==> config.mk <==
export PLATFORM = ihp-sg13g2
export DESIGN_NAME = spi_master_parallel
export DESIGN_NICKNAME = d
export VERILOG_FILES = /design/src/rtl/spi_master_parallel.sv
export SDC_FILE = /design/constraint.sdc
export NUM_CORES = 1
export LEC_CHECK = 0
export BUFFER_PORTS_ARGS = -buffer_cell sg13g2_buf_4
export CAP_MARGIN = 5
export CORE_ASPECT_RATIO = 0.7
export CORE_UTILIZATION = 58
export CTS_BUF_LIST = sg13g2_buf_4 sg13g2_buf_8 sg13g2_buf_16
export DETAILED_ROUTE_END_ITERATION = 12
export PLACE_DENSITY = 0.95
export RECOVER_POWER = 100
export SKIP_CTS_REPAIR_TIMING = 1
export SYNTH_ARGS = -nofsm -noshare
export SYNTH_HDL_FRONTEND = slang
export SYNTH_SLANG_ARGS = --single-unit
==> constraint.sdc <==
create_clock -name i_clk -period 2.2 [get_ports i_clk]
set_input_delay 0.33 -clock i_clk [delete_from_list [all_inputs] [get_ports i_clk]]
set_output_delay 0.33 -clock i_clk [all_outputs]
set_load 0.01 [all_outputs]
==> src/rtl/spi_master_parallel.sv <==
// spi_master_parallel
// ----------------------------------------------------------------------------
// SPI master for the parallel-word SPI link, used on the MIPS debug path
// between the host/debug controller and the parallel SPI slave.
//
// A start request launches one transfer:
//   - chip select rises and the latched word is driven on o_MOSI,
//   - after SETUP_CYCLES clocks one SCLK pulse (HALF_PERIOD high, HALF_PERIOD low)
//     is produced,
//   - the slave's parallel word is sampled when SCLK falls,
//   - that word is returned on o_data with a one-cycle o_valid strobe.
//
// Ports
//   i_clk    system clock, rising edge
//   i_rst    synchronous reset, active-high
//   i_start  transfer request, accepted only while idle
//   i_data   word to transmit, latched when the start is accepted
//   i_MISO   parallel word from the slave
//   o_MOSI   parallel word to the slave, zero outside a transfer
//   o_SCLK   SPI clock to the slave
//   o_cs     chip select, active-high
//   o_data   last received word, held until the next completion
//   o_valid  one-cycle pulse when o_data is updated
//   o_busy   high whenever a transfer is in progress (including DONE)
// ----------------------------------------------------------------------------
module spi_master_parallel #(
    parameter int NB_BITS      = 32,
    parameter int SETUP_CYCLES = 5,
    parameter int HALF_PERIOD  = 5,
    parameter int NB_CNT       = 8
) (
    input  logic               i_clk,
    input  logic               i_rst,
    input  logic               i_start,
    input  logic [NB_BITS-1:0] i_data,
    input  logic [NB_BITS-1:0] i_MISO,
    output logic [NB_BITS-1:0] o_MOSI,
    output logic               o_SCLK,
    output logic               o_cs,
    output logic [NB_BITS-1:0] o_data,
    output logic               o_valid,
    output logic               o_busy
);

    typedef enum logic [2:0] {
        IDLE,
        SETUP,
        SCLK_HIGH,
        SCLK_LOW,
        DONE
    } state_t;

    // The counter is loaded with (duration - 1) on state entry and the state
    // is left on the edge where it reads zero, so a state lasts exactly
    // "duration" cycles.
    localparam logic [NB_CNT-1:0] SETUP_LOAD = NB_CNT'(SETUP_CYCLES - 1);
    localparam logic [NB_CNT-1:0] HALF_LOAD  = NB_CNT'(HALF_PERIOD - 1);

    state_t             state;
    logic [NB_CNT-1:0]  cnt;
    logic [NB_BITS-1:0] rx;

    // NOTE: state and outputs live in one clocked block using non-blocking
    // assignments only; every output is a register and there is no
    // combinational next-state logic that could infer a latch.
    always_ff @(posedge i_clk) begin
        if (i_rst) begin
            state   <= IDLE;
            cnt     <= '0;
            rx      <= '0;
            o_MOSI  <= '0;
            o_SCLK  <= 1'b0;
            o_cs    <= 1'b0;
            o_data  <= '0;
            o_valid <= 1'b0;
            o_busy  <= 1'b0;
        end else begin
            // o_valid is a strobe: it is only raised on the completion edge.
            o_valid <= 1'b0;

            case (state)
                IDLE: begin
                    if (i_start) begin
                        o_MOSI <= i_data;
                        o_cs   <= 1'b1;
                        o_busy <= 1'b1;
                        cnt    <= SETUP_LOAD;
                        state  <= SETUP;
                    end
                end

                SETUP: begin
                    if (cnt == '0) begin
                        o_SCLK <= 1'b1;
                        cnt    <= HALF_LOAD;
                        state  <= SCLK_HIGH;
                    end else begin
                        cnt <= cnt - 1'b1;
                    end
                end

                SCLK_HIGH: begin
                    if (cnt == '0) begin
                        // Sample the slave word on the SCLK falling edge;
                        // it has had a full high phase to settle.
                        rx     <= i_MISO;
                        o_SCLK <= 1'b0;
                        cnt    <= HALF_LOAD;
                        state  <= SCLK_LOW;
                    end else begin
                        cnt <= cnt - 1'b1;
                    end
                end

                SCLK_LOW: begin
                    if (cnt == '0) begin
                        o_cs    <= 1'b0;
                        o_MOSI  <= '0;
                        o_data  <= rx;
                        o_valid <= 1'b1;
                        cnt     <= '0;
                        state   <= DONE;
                    end else begin
                        cnt <= cnt - 1'b1;
                    end
                end

                DONE: begin
                    // One-cycle gap so back-to-back transfers always show
                    // chip select low for at least one idle cycle.
                    o_busy <= 1'b0;
                    cnt    <= '0;
                    state  <= IDLE;
                end

                default: begin
                    state <= IDLE;
                end
            endcase
        end
    end

endmodule

Word level (Yosys, flattened, before mapping)
Cells that the tools add are included.
{ "totals": {"regBits": 111, "inputBits": 67, "output_inout_bits": 68, "wordCells": 53} }
{ "op_classes": {"addsub": 1, "n_eq_ne": 8, "muxes": 19, "bitwise": 1, "n_reduce_logical": 15} }
{ "ops": {"columns": ["operator", "count"], "rows": [
  ["two-way mux 32 bit", 2],
  ["one-hot mux 32 bit (2 select lines)", 1],
  ["one-hot mux 8 bit (4 select lines)", 1],
  ["two-way mux 8 bit", 3],
  ["two-way mux 3 bit", 4],
  ["one-hot mux 3 bit (4 select lines)", 1],
  ["logical NOT 8 bit", 1],
  ["inequality test 2 bit (second input constant)", 4],
  ["AND reduction 2 bit", 4],
  ["subtractor 8 x 1 -> 8 bit (second input constant)", 1],
  ["equality test 3 x 2 -> 1 bit (second input constant)", 2],
  ["one-hot mux 1 bit (2 select lines)", 3],
  ["AND reduction 3 bit", 2],
  ["nonzero test 2 bit", 3],
  ["two-way mux 1 bit", 4],
  ["AND reduction 4 bit", 1],
  ["nonzero test 4 bit", 1],
  ["OR reduction 2 bit", 2],
  ["equality test 3 x 1 -> 1 bit (second input constant)", 1],
  ["equality test 3 bit (second input constant)", 1],
  ["logical NOT 3 bit", 1],
  ["NOT 1 bit", 1]
]} }

Logic depth before layout (Yosys ltp)
Gate-level depths: netlist of run 1.
{ "logic_depth": {"word_depth": 4, "mapped_depth": 7, "mapped_depth_nobuf": 4} }

Least setup slack after synthesis of run 1
Ideal clock, no wire load.
{ "synth_timing": {"path_kind": "reg-to-reg", "start": "register cnt[0]", "end": "register o_MOSI[11]", "t_arrival_ns": 1.045, "t_required_ns": 2.078, "setup_slack_ns": 1.033, "stages_incl_launch_ff": 7, "period_less_slack_ns": 1.167, "path_cell_list": "dfrbpq_1 -> buf_8 -> nor4_2 -> nand4_1 -> a21oi_2 -> buf_8 -> o21ai_1"} }
{ "synth_via": {"elab_chain_cells": 3} }
{ "synth_lines": {"columns": ["item", "line", "text"], "rows": [
  ["start: declaration", "60", "logic [NB_CNT-1:0] cnt;"],
  ["start signal: assignment", "98", "cnt <= cnt - 1'b1;"],
  ["start signal: assignment", "111", "cnt <= cnt - 1'b1;"],
  ["start signal: assignment", "124", "cnt <= cnt - 1'b1;"],
  ["logical NOT 8 bit", "116", "if (cnt == '0) begin"],
  ["inequality test 2 bit (no line)", null, null],
  ["AND reduction 3 bit (no line)", null, null],
  ["end signal: assignment", "84", "o_MOSI <= i_data;"],
  ["end: declaration", "37", "output logic [NB_BITS-1:0] o_MOSI,"]
]} }
No other way between the ends.
A chain may end at the register's enable or synchronous reset.

Worst setup path in the final report of run 1
{ "layout_timing": {"start": "register cnt[0]", "end": "register o_MOSI[18]"} }
The elaborated chain is that of the path after synthesis.

==> results.py, run 1 <==
metrics = {
    "clock_tree": {
        "clock_path_buffers": 2,
        "clock-root-buffer": "buf_8",
        "insertion_delay_ns": 0.30,
        "cts_tree": "done",
        "cts_sinks": 111,
        "cts_max_level": 4,
        "path_clk_slew_ns": 0.03,
        "cts_buffers": 17,
    },
    "critical_path": {
        "rr_worst_depth": 7,
        "r2r_setup_slack_ns": 0.39,
        "crit_top_cell": "buf_1",
        "crit_path_end_kind": "flop",
        "critPathMaxFanout": 8,
        "slowest_stage": "nor4_2",
        "crit_path_cell_trace": "nor4_2, nand4_1, a21oi_1, buf_1, buf_1, buf_1, o21ai_1",
        "critical_path_class": "flop to flop",
        "critical_path.top_delay_family": "simple AND/OR/NAND/NOR gates",
        "critPathLaunchType": "flop",
        "crit_path_max_incr_delay_ns": 0.40,
        "worst_r2r_startpoint": "cnt[0]",
        "required_ns": 2.36,
        "arrival_ns": 1.97,
        "worstPathBufferInverterCount": 3,
        "rr_endpoint": "o_MOSI[18]",
    },
    "floorplanning": {
        "io_pins": 135,
        "die_h_um": 142,
        "dieArea_um2": 26500,
        "nWellTaps": 0,
        "num_rows": 27,
        "initial_core_util_pct": 60.9,
        "core_um2": 15500,
        "fp.dieW_um": 187,
    },
    "final_layout": {
        "postLayoutCellArea_um2": 12600,
        "n_antenna_cell": 0,
        "finalNetCount": 877,
        "syn2layout_area_growth_pct": 33.3,
        "finalNonFillerCells": 809,
        "drive_gt1_share_pct": 10.8,
    },
    "yosys": {
        "synth.avg_cell_area_um2": 17.7,
        "ys_warn_count": 1,
        "synth.distinct_cells": 29,
        "synth_ff_type": "dfrbpq_1",
        "ys_ff_latch": 111,
        "synth_seq_area_share_pct": 57.7,
        "synthesis.area_um2": 9420,
        "netlist_instances": 533,
    },
    "timing": {
        "min_period_over_period_pct": 82.3,
        "drv_slew": 0,
        "finalCriticalPeriod_ns": 1.81,
        "worstMarginPinSlew_ns": 0.501,
        "setup_viol": 0,
        "slew-limit-headroom_pct": 80.0,
        "finalSetupTns_ns": 0,
        "rsz0062_at_grt": "false",
        "drv_fanout": 1,
        "fmax_mhz": 552,
        "fin_skew_ns": 0.00531,
        "hold_viol": 0,
    },
    "run_status": {
        "status": "finished with violations",
        "violations": "max-fanout violations",
    },
    "drt": {
        "wl_um": 22500,
        "route.detailed.drc": 0,
        "vias": 5107,
        "antenna_left": 0,
        "wl_metal4_um": 1490,
        "wl_metal2_um": 12100,
        "wl_metal3_um": 8870,
        "routedWlPerCell_um": 27.8,
        "routed_via_density": 6.31,
        "drt_first_pass_iters": 4,
        "drt-initial-drc-count": 357,
    },
    "global_route": {
        "grt_pass1_vias": 5059,
        "track_usage_pct": 11.4,
        "grt-ovfl-total": 0,
        "antenna_found_initial": 0,
        "grt_pass1_wl_um": 34900,
        "grt_max_degree": 17,
    },
    "pwr": {
        "powerDensity_nw_per_um2": 516,
        "power_uw": 6480,
        "peakVddDrop_mv": 14.7,
        "leakagePower_uw": 0.277,
    },
    "placement": {
        "portBuffers": 134,
        "dpl-instance-area_um2": 12100,
        "gp_congestion": 0.535,
        "dp_hpwl_um": 16800,
        "placedCellCount": 791,
    },
    "flow_run": {
        "drv_cap": 0,
    },
    "min_path": {
        "min_path_type": "primary input to flop",
        "worstHoldStart": "i_data[26]",
        "hold_depth": 3,
        "min_to": "o_MOSI[26]",
    },
}
-- cells in the mapped netlist, drive strengths merged, types with 2 or more instances --
| cell type | instances | share of area, % |
|---|---|---|
| nor3 | 4 | 0.46 |
| and2 | 3 | 0.29 |
| nor2 | 8 | 0.62 |
| nand3 | 39 | 3.8 |
| nor4 | 3 | 0.69 |
| nand4 | 38 | 4.4 |
| buf | 59 | 6.7 |
| nand2b | 33 | 3.2 |
| dfrbpq | 111 | 58 |
| inv | 6 | 0.35 |
| or2 | 3 | 0.29 |
| xnor2 | 2 | 0.31 |
| nand2 | 39 | 3.0 |
| a21oi | 73 | 7.1 |
| o21ai | 102 | 9.8 |
| a221oi | 2 | 0.31 |
-- state kept, by name, summed over array words and instances, names as in the netlist --
| register | flops |
|---|---|
| o_MOSI | 32 |
| o_data | 32 |
| rx | 32 |
| cnt | 8 |
| state | 3 |
| o_SCLK | 1 |
| o_busy | 1 |
| o_cs | 1 |
| o_valid | 1 |
-- worst register-to-register path, delay by kind of cell, from the launching register on --
kind / cells / stage delay [ns]
AO/OA/AOI/OAI: 2 / 0.30
AND/OR/NAND/NOR: 2 / 0.62
flip-flops: 1 / 0.24
buffers and inverters: 3 / 0.52
-- placed cells by master, fill, tap and decap left out, types with 2 or more instances in the layout --
cell,n
nand2_1,39
nor2_1,8
nand4_1,38
or2_1,3
nand3_1,39
nor3_1,3
buf_16,16
buf_4,66
tiehi,111
dlygate4sd2_1,34
a221oi_1,2
nor4_2,2
a21oi_1,73
inv_1,7
nand2b_1,33
dfrbpq_1,111
xnor2_1,2
buf_1,106
and2_1,3
o21ai_1,102
-- worst max path at each step --
stage	from	to	slack, ns	cells past startpoint
CTS	cnt[0]	o_MOSI[18]	0.49	7
finish	cnt[0]	o_MOSI[18]	0.39	7
floorplan	cnt[0]	o_MOSI[11]	1.03	6
detailed placement	cnt[4]	rx[26]	0.56	6
global placement	cnt[0]	o_MOSI[7]	0.66	7
global route	cnt[0]	o_MOSI[18]	0.28	7
-- per-layer routing --
metal	GRT usage [%]	share of wire, %
Metal2	31.6	54
Metal3	15.9	39
Metal4	0.417	6.6
Metal5	0	0.15
-- cell families after synthesis --
group | Yosys count | synth area share (%)
other cells | 1 | 0.0770
buf+inv | 65 | 7.05
xor+xnor | 3 | 0.462
flops | 111 | 57.7
simple gates | 175 | 17.4
compound gates | 178 | 17.4
-- where the power goes --
group          switching (µW)  internal [µW]
clock                     567           1090
sequential                126           3100
combinational            1120            477
total                    1810           4670
-- layout make-up --
type / count / area, µm²
clock buffer: 17 / 749
inverter: 6 / 32.7
multi-input combinational: 356 / 3300
fill: 567 / 2920
timing repair buffer: 207 / 2230
clock inverter: 1 / 5.44
sequential: 111 / 5440
tie: 111 / 806
-- through the flow --
step / setup WS [ns] / hold slack, ns / utilization (%)
after floorplan: 1.03 / 0.270 / -
after global placement: 0.663 / 0.285 / 78.0
after detailed placement: 0.556 / 0.295 / 78.0
after CTS: 0.487 / 0.174 / 82.8
after global routing: 0.278 / 0.174 / 81.1
final: 0.389 / 0.191 / 81.1
No activity file was read; power rests on OpenSTA's default activity.
==> run 2: changes to the inputs <==
- CORE_UTILIZATION: 58 -> 54
- PLACE_DENSITY: 0.95 -> 0.9
- clock period: 2.2 -> 1.79 ns (I/O delays scaled with it)
==> run 2 against run 1 <==
Net effect: the flow still finishes with violations (max-fanout violations); sequential share of layout area is 0.32 points lower; via count shrank 4.9%; clock-buffer cell count stayed put.
==> results.py, run 2 (same netlist as run 1, synthesis figures left out) <==
metrics = {
    "placement": {
        "dp_hpwl_um": 16900,
        "portBuffers": 134,
        "gp_congestion": 0.539,
    },
    "critical_path": {
        "crit_top_cell": "buf_1",
        "r2r_setup_slack_ns": 0.21,
        "critPathCapture": "rx[18]",
        "rr_endpoint": "rx[18]",
        "startpoint": "cnt[4]",
        "worst_r2r_startpoint": "cnt[4]",
        "slowest_stage": "nor4_1",
        "critical_path_class": "flop to flop",
        "rr_worst_depth": 7,
        "crit_path_cell_trace": "nor4_1, buf_1, nand4_1, buf_1, buf_1, o21ai_1, a21oi_1",
        "critPathLaunchType": "flop",
        "crit_path_end_kind": "flop",
        "critPathMaxFanout": 8,
        "required_ns": 1.95,
        "arrival_ns": 1.74,
        "crit_path_max_incr_delay_ns": 0.27,
    },
    "floorplanning": {
        "core_um2": 16700,
        "num_rows": 28,
        "fp.dieW_um": 193,
        "dieArea_um2": 28100,
        "io_pins": 135,
        "initial_core_util_pct": 56.5,
        "nWellTaps": 0,
        "die_h_um": 146,
    },
    "timing": {
        "rsz0062_at_grt": "false",
        "setup_viol": 0,
        "slew-limit-headroom_pct": 80.4,
        "worstMarginPinSlew_ns": 0.491,
        "finalCriticalPeriod_ns": 1.58,
        "min_period_over_period_pct": 88.0,
        "finalSetupTns_ns": 0,
        "hold_viol": 0,
        "fin_skew_ns": 0.00357,
        "drv_fanout": 1,
        "fmax_mhz": 635,
        "drv_slew": 0,
    },
    "drt": {
        "routed_via_density": 5.95,
        "routedWlPerCell_um": 26.6,
        "wl_um": 21700,
        "antenna_left": 0,
        "route.detailed.drc": 0,
        "drt_first_pass_iters": 4,
        "vias": 4858,
        "drt-initial-drc-count": 427,
    },
    "clock_tree": {
        "insertion_delay_ns": 0.29,
        "cts_sinks": 111,
        "cts_max_level": 4,
        "clock-root-buffer": "buf_8",
        "path_clk_slew_ns": 0.03,
        "clock_path_buffers": 2,
        "cts_tree": "done",
        "cts_buffers": 17,
    },
    "final_layout": {
        "finalNetCount": 884,
        "fin_util_pct": 75.9,
        "syn2layout_area_growth_pct": 34.3,
        "n_antenna_cell": 0,
        "drive_gt1_share_pct": 11.4,
        "top_regs": "o_MOSI x32, o_data x32, rx x32",
        "layout_common_cells": "dfrbpq_1, tiehi, buf_1",
    },
    "global_route": {
        "grt_pass1_wl_um": 33500,
        "antenna_found_initial": 0,
        "grt_pass1_vias": 4941,
        "grt_max_degree": 17,
        "track_usage_pct": 10.3,
        "grt-ovfl-total": 0,
    },
    "pwr": {
        "peakVddDrop_mv": 17.9,
        "leakagePower_uw": 0.338,
        "powerDensity_nw_per_um2": 629,
    },
    "run_status": {
        "status": "finished with violations",
        "violations": "max-fanout violations",
    },
    "min_path": {
        "hold_depth": 3,
        "min_path_type": "primary input to flop",
    },
    "flow_run": {
        "drv_cap": 0,
    },
}
## run 2: area by class of cell
cell class / count / area [µm²]
flip-flops and latches: 111 / 5440
fillers: 694 / 4010
multi-input cells: 356 / 3300
repair buffers: 214 / 2320
tie cells: 111 / 806
clock buffers: 17 / 749
inverters: 6 / 32.7
clock inverters: 1 / 5.44
## run 2: where the power goes
group	total (µW)	switching (µW)	internal (µW)
clock	2020	679	1340
sequential	3960	146	3810
combinational	1980	1340	638
total	7960	2170	5790
## run 2: through the flow
stage | total power (µW) | setup slack [ns] | hold slack (ns) | area (µm²) | std cells
after detailed placement | 5980 | 0.316 | 0.293 | 12200 | 798
after global routing | 8290 | 0.0876 | 0.116 | 12700 | 816
after floorplan | 5360 | 0.623 | 0.270 | 10200 | 643
after CTS | 8030 | 0.282 | 0.112 | 12900 | 816
final | 7960 | 0.215 | 0.132 | 12700 | 816
after global placement | 5890 | 0.395 | 0.287 | 12200 | 798
## run 2: worst max-delay path: cells and delay by family (launching register included)
family                 cells  cell delay [ns]
AOI/OAI and AO/OA          2             0.25
buffers and inverters      3             0.60
and+or+nand+nor            2             0.41
DFF                        1             0.19
## run 2: worst min-delay path by stage
stage | start | to
2_1_floorplan | cnt[7] | cnt[7]
3_3_place_gp | cnt[7] | cnt[7]
3_5_place_dp | cnt[7] | cnt[7]
4_1_cts | i_data[26] | o_MOSI[26]
5_1_grt | i_data[31] | o_MOSI[31]
6_report | i_data[3] | o_MOSI[3]
## run 2: layer usage
metal	GRT usage (%)	vias to the layer above	wire length [µm]
Metal1	-	2430	-
Metal5	0	-	14
Metal3	14.9	186	8810
Metal4	0.172	2	924
Metal2	27.3	2240	11900
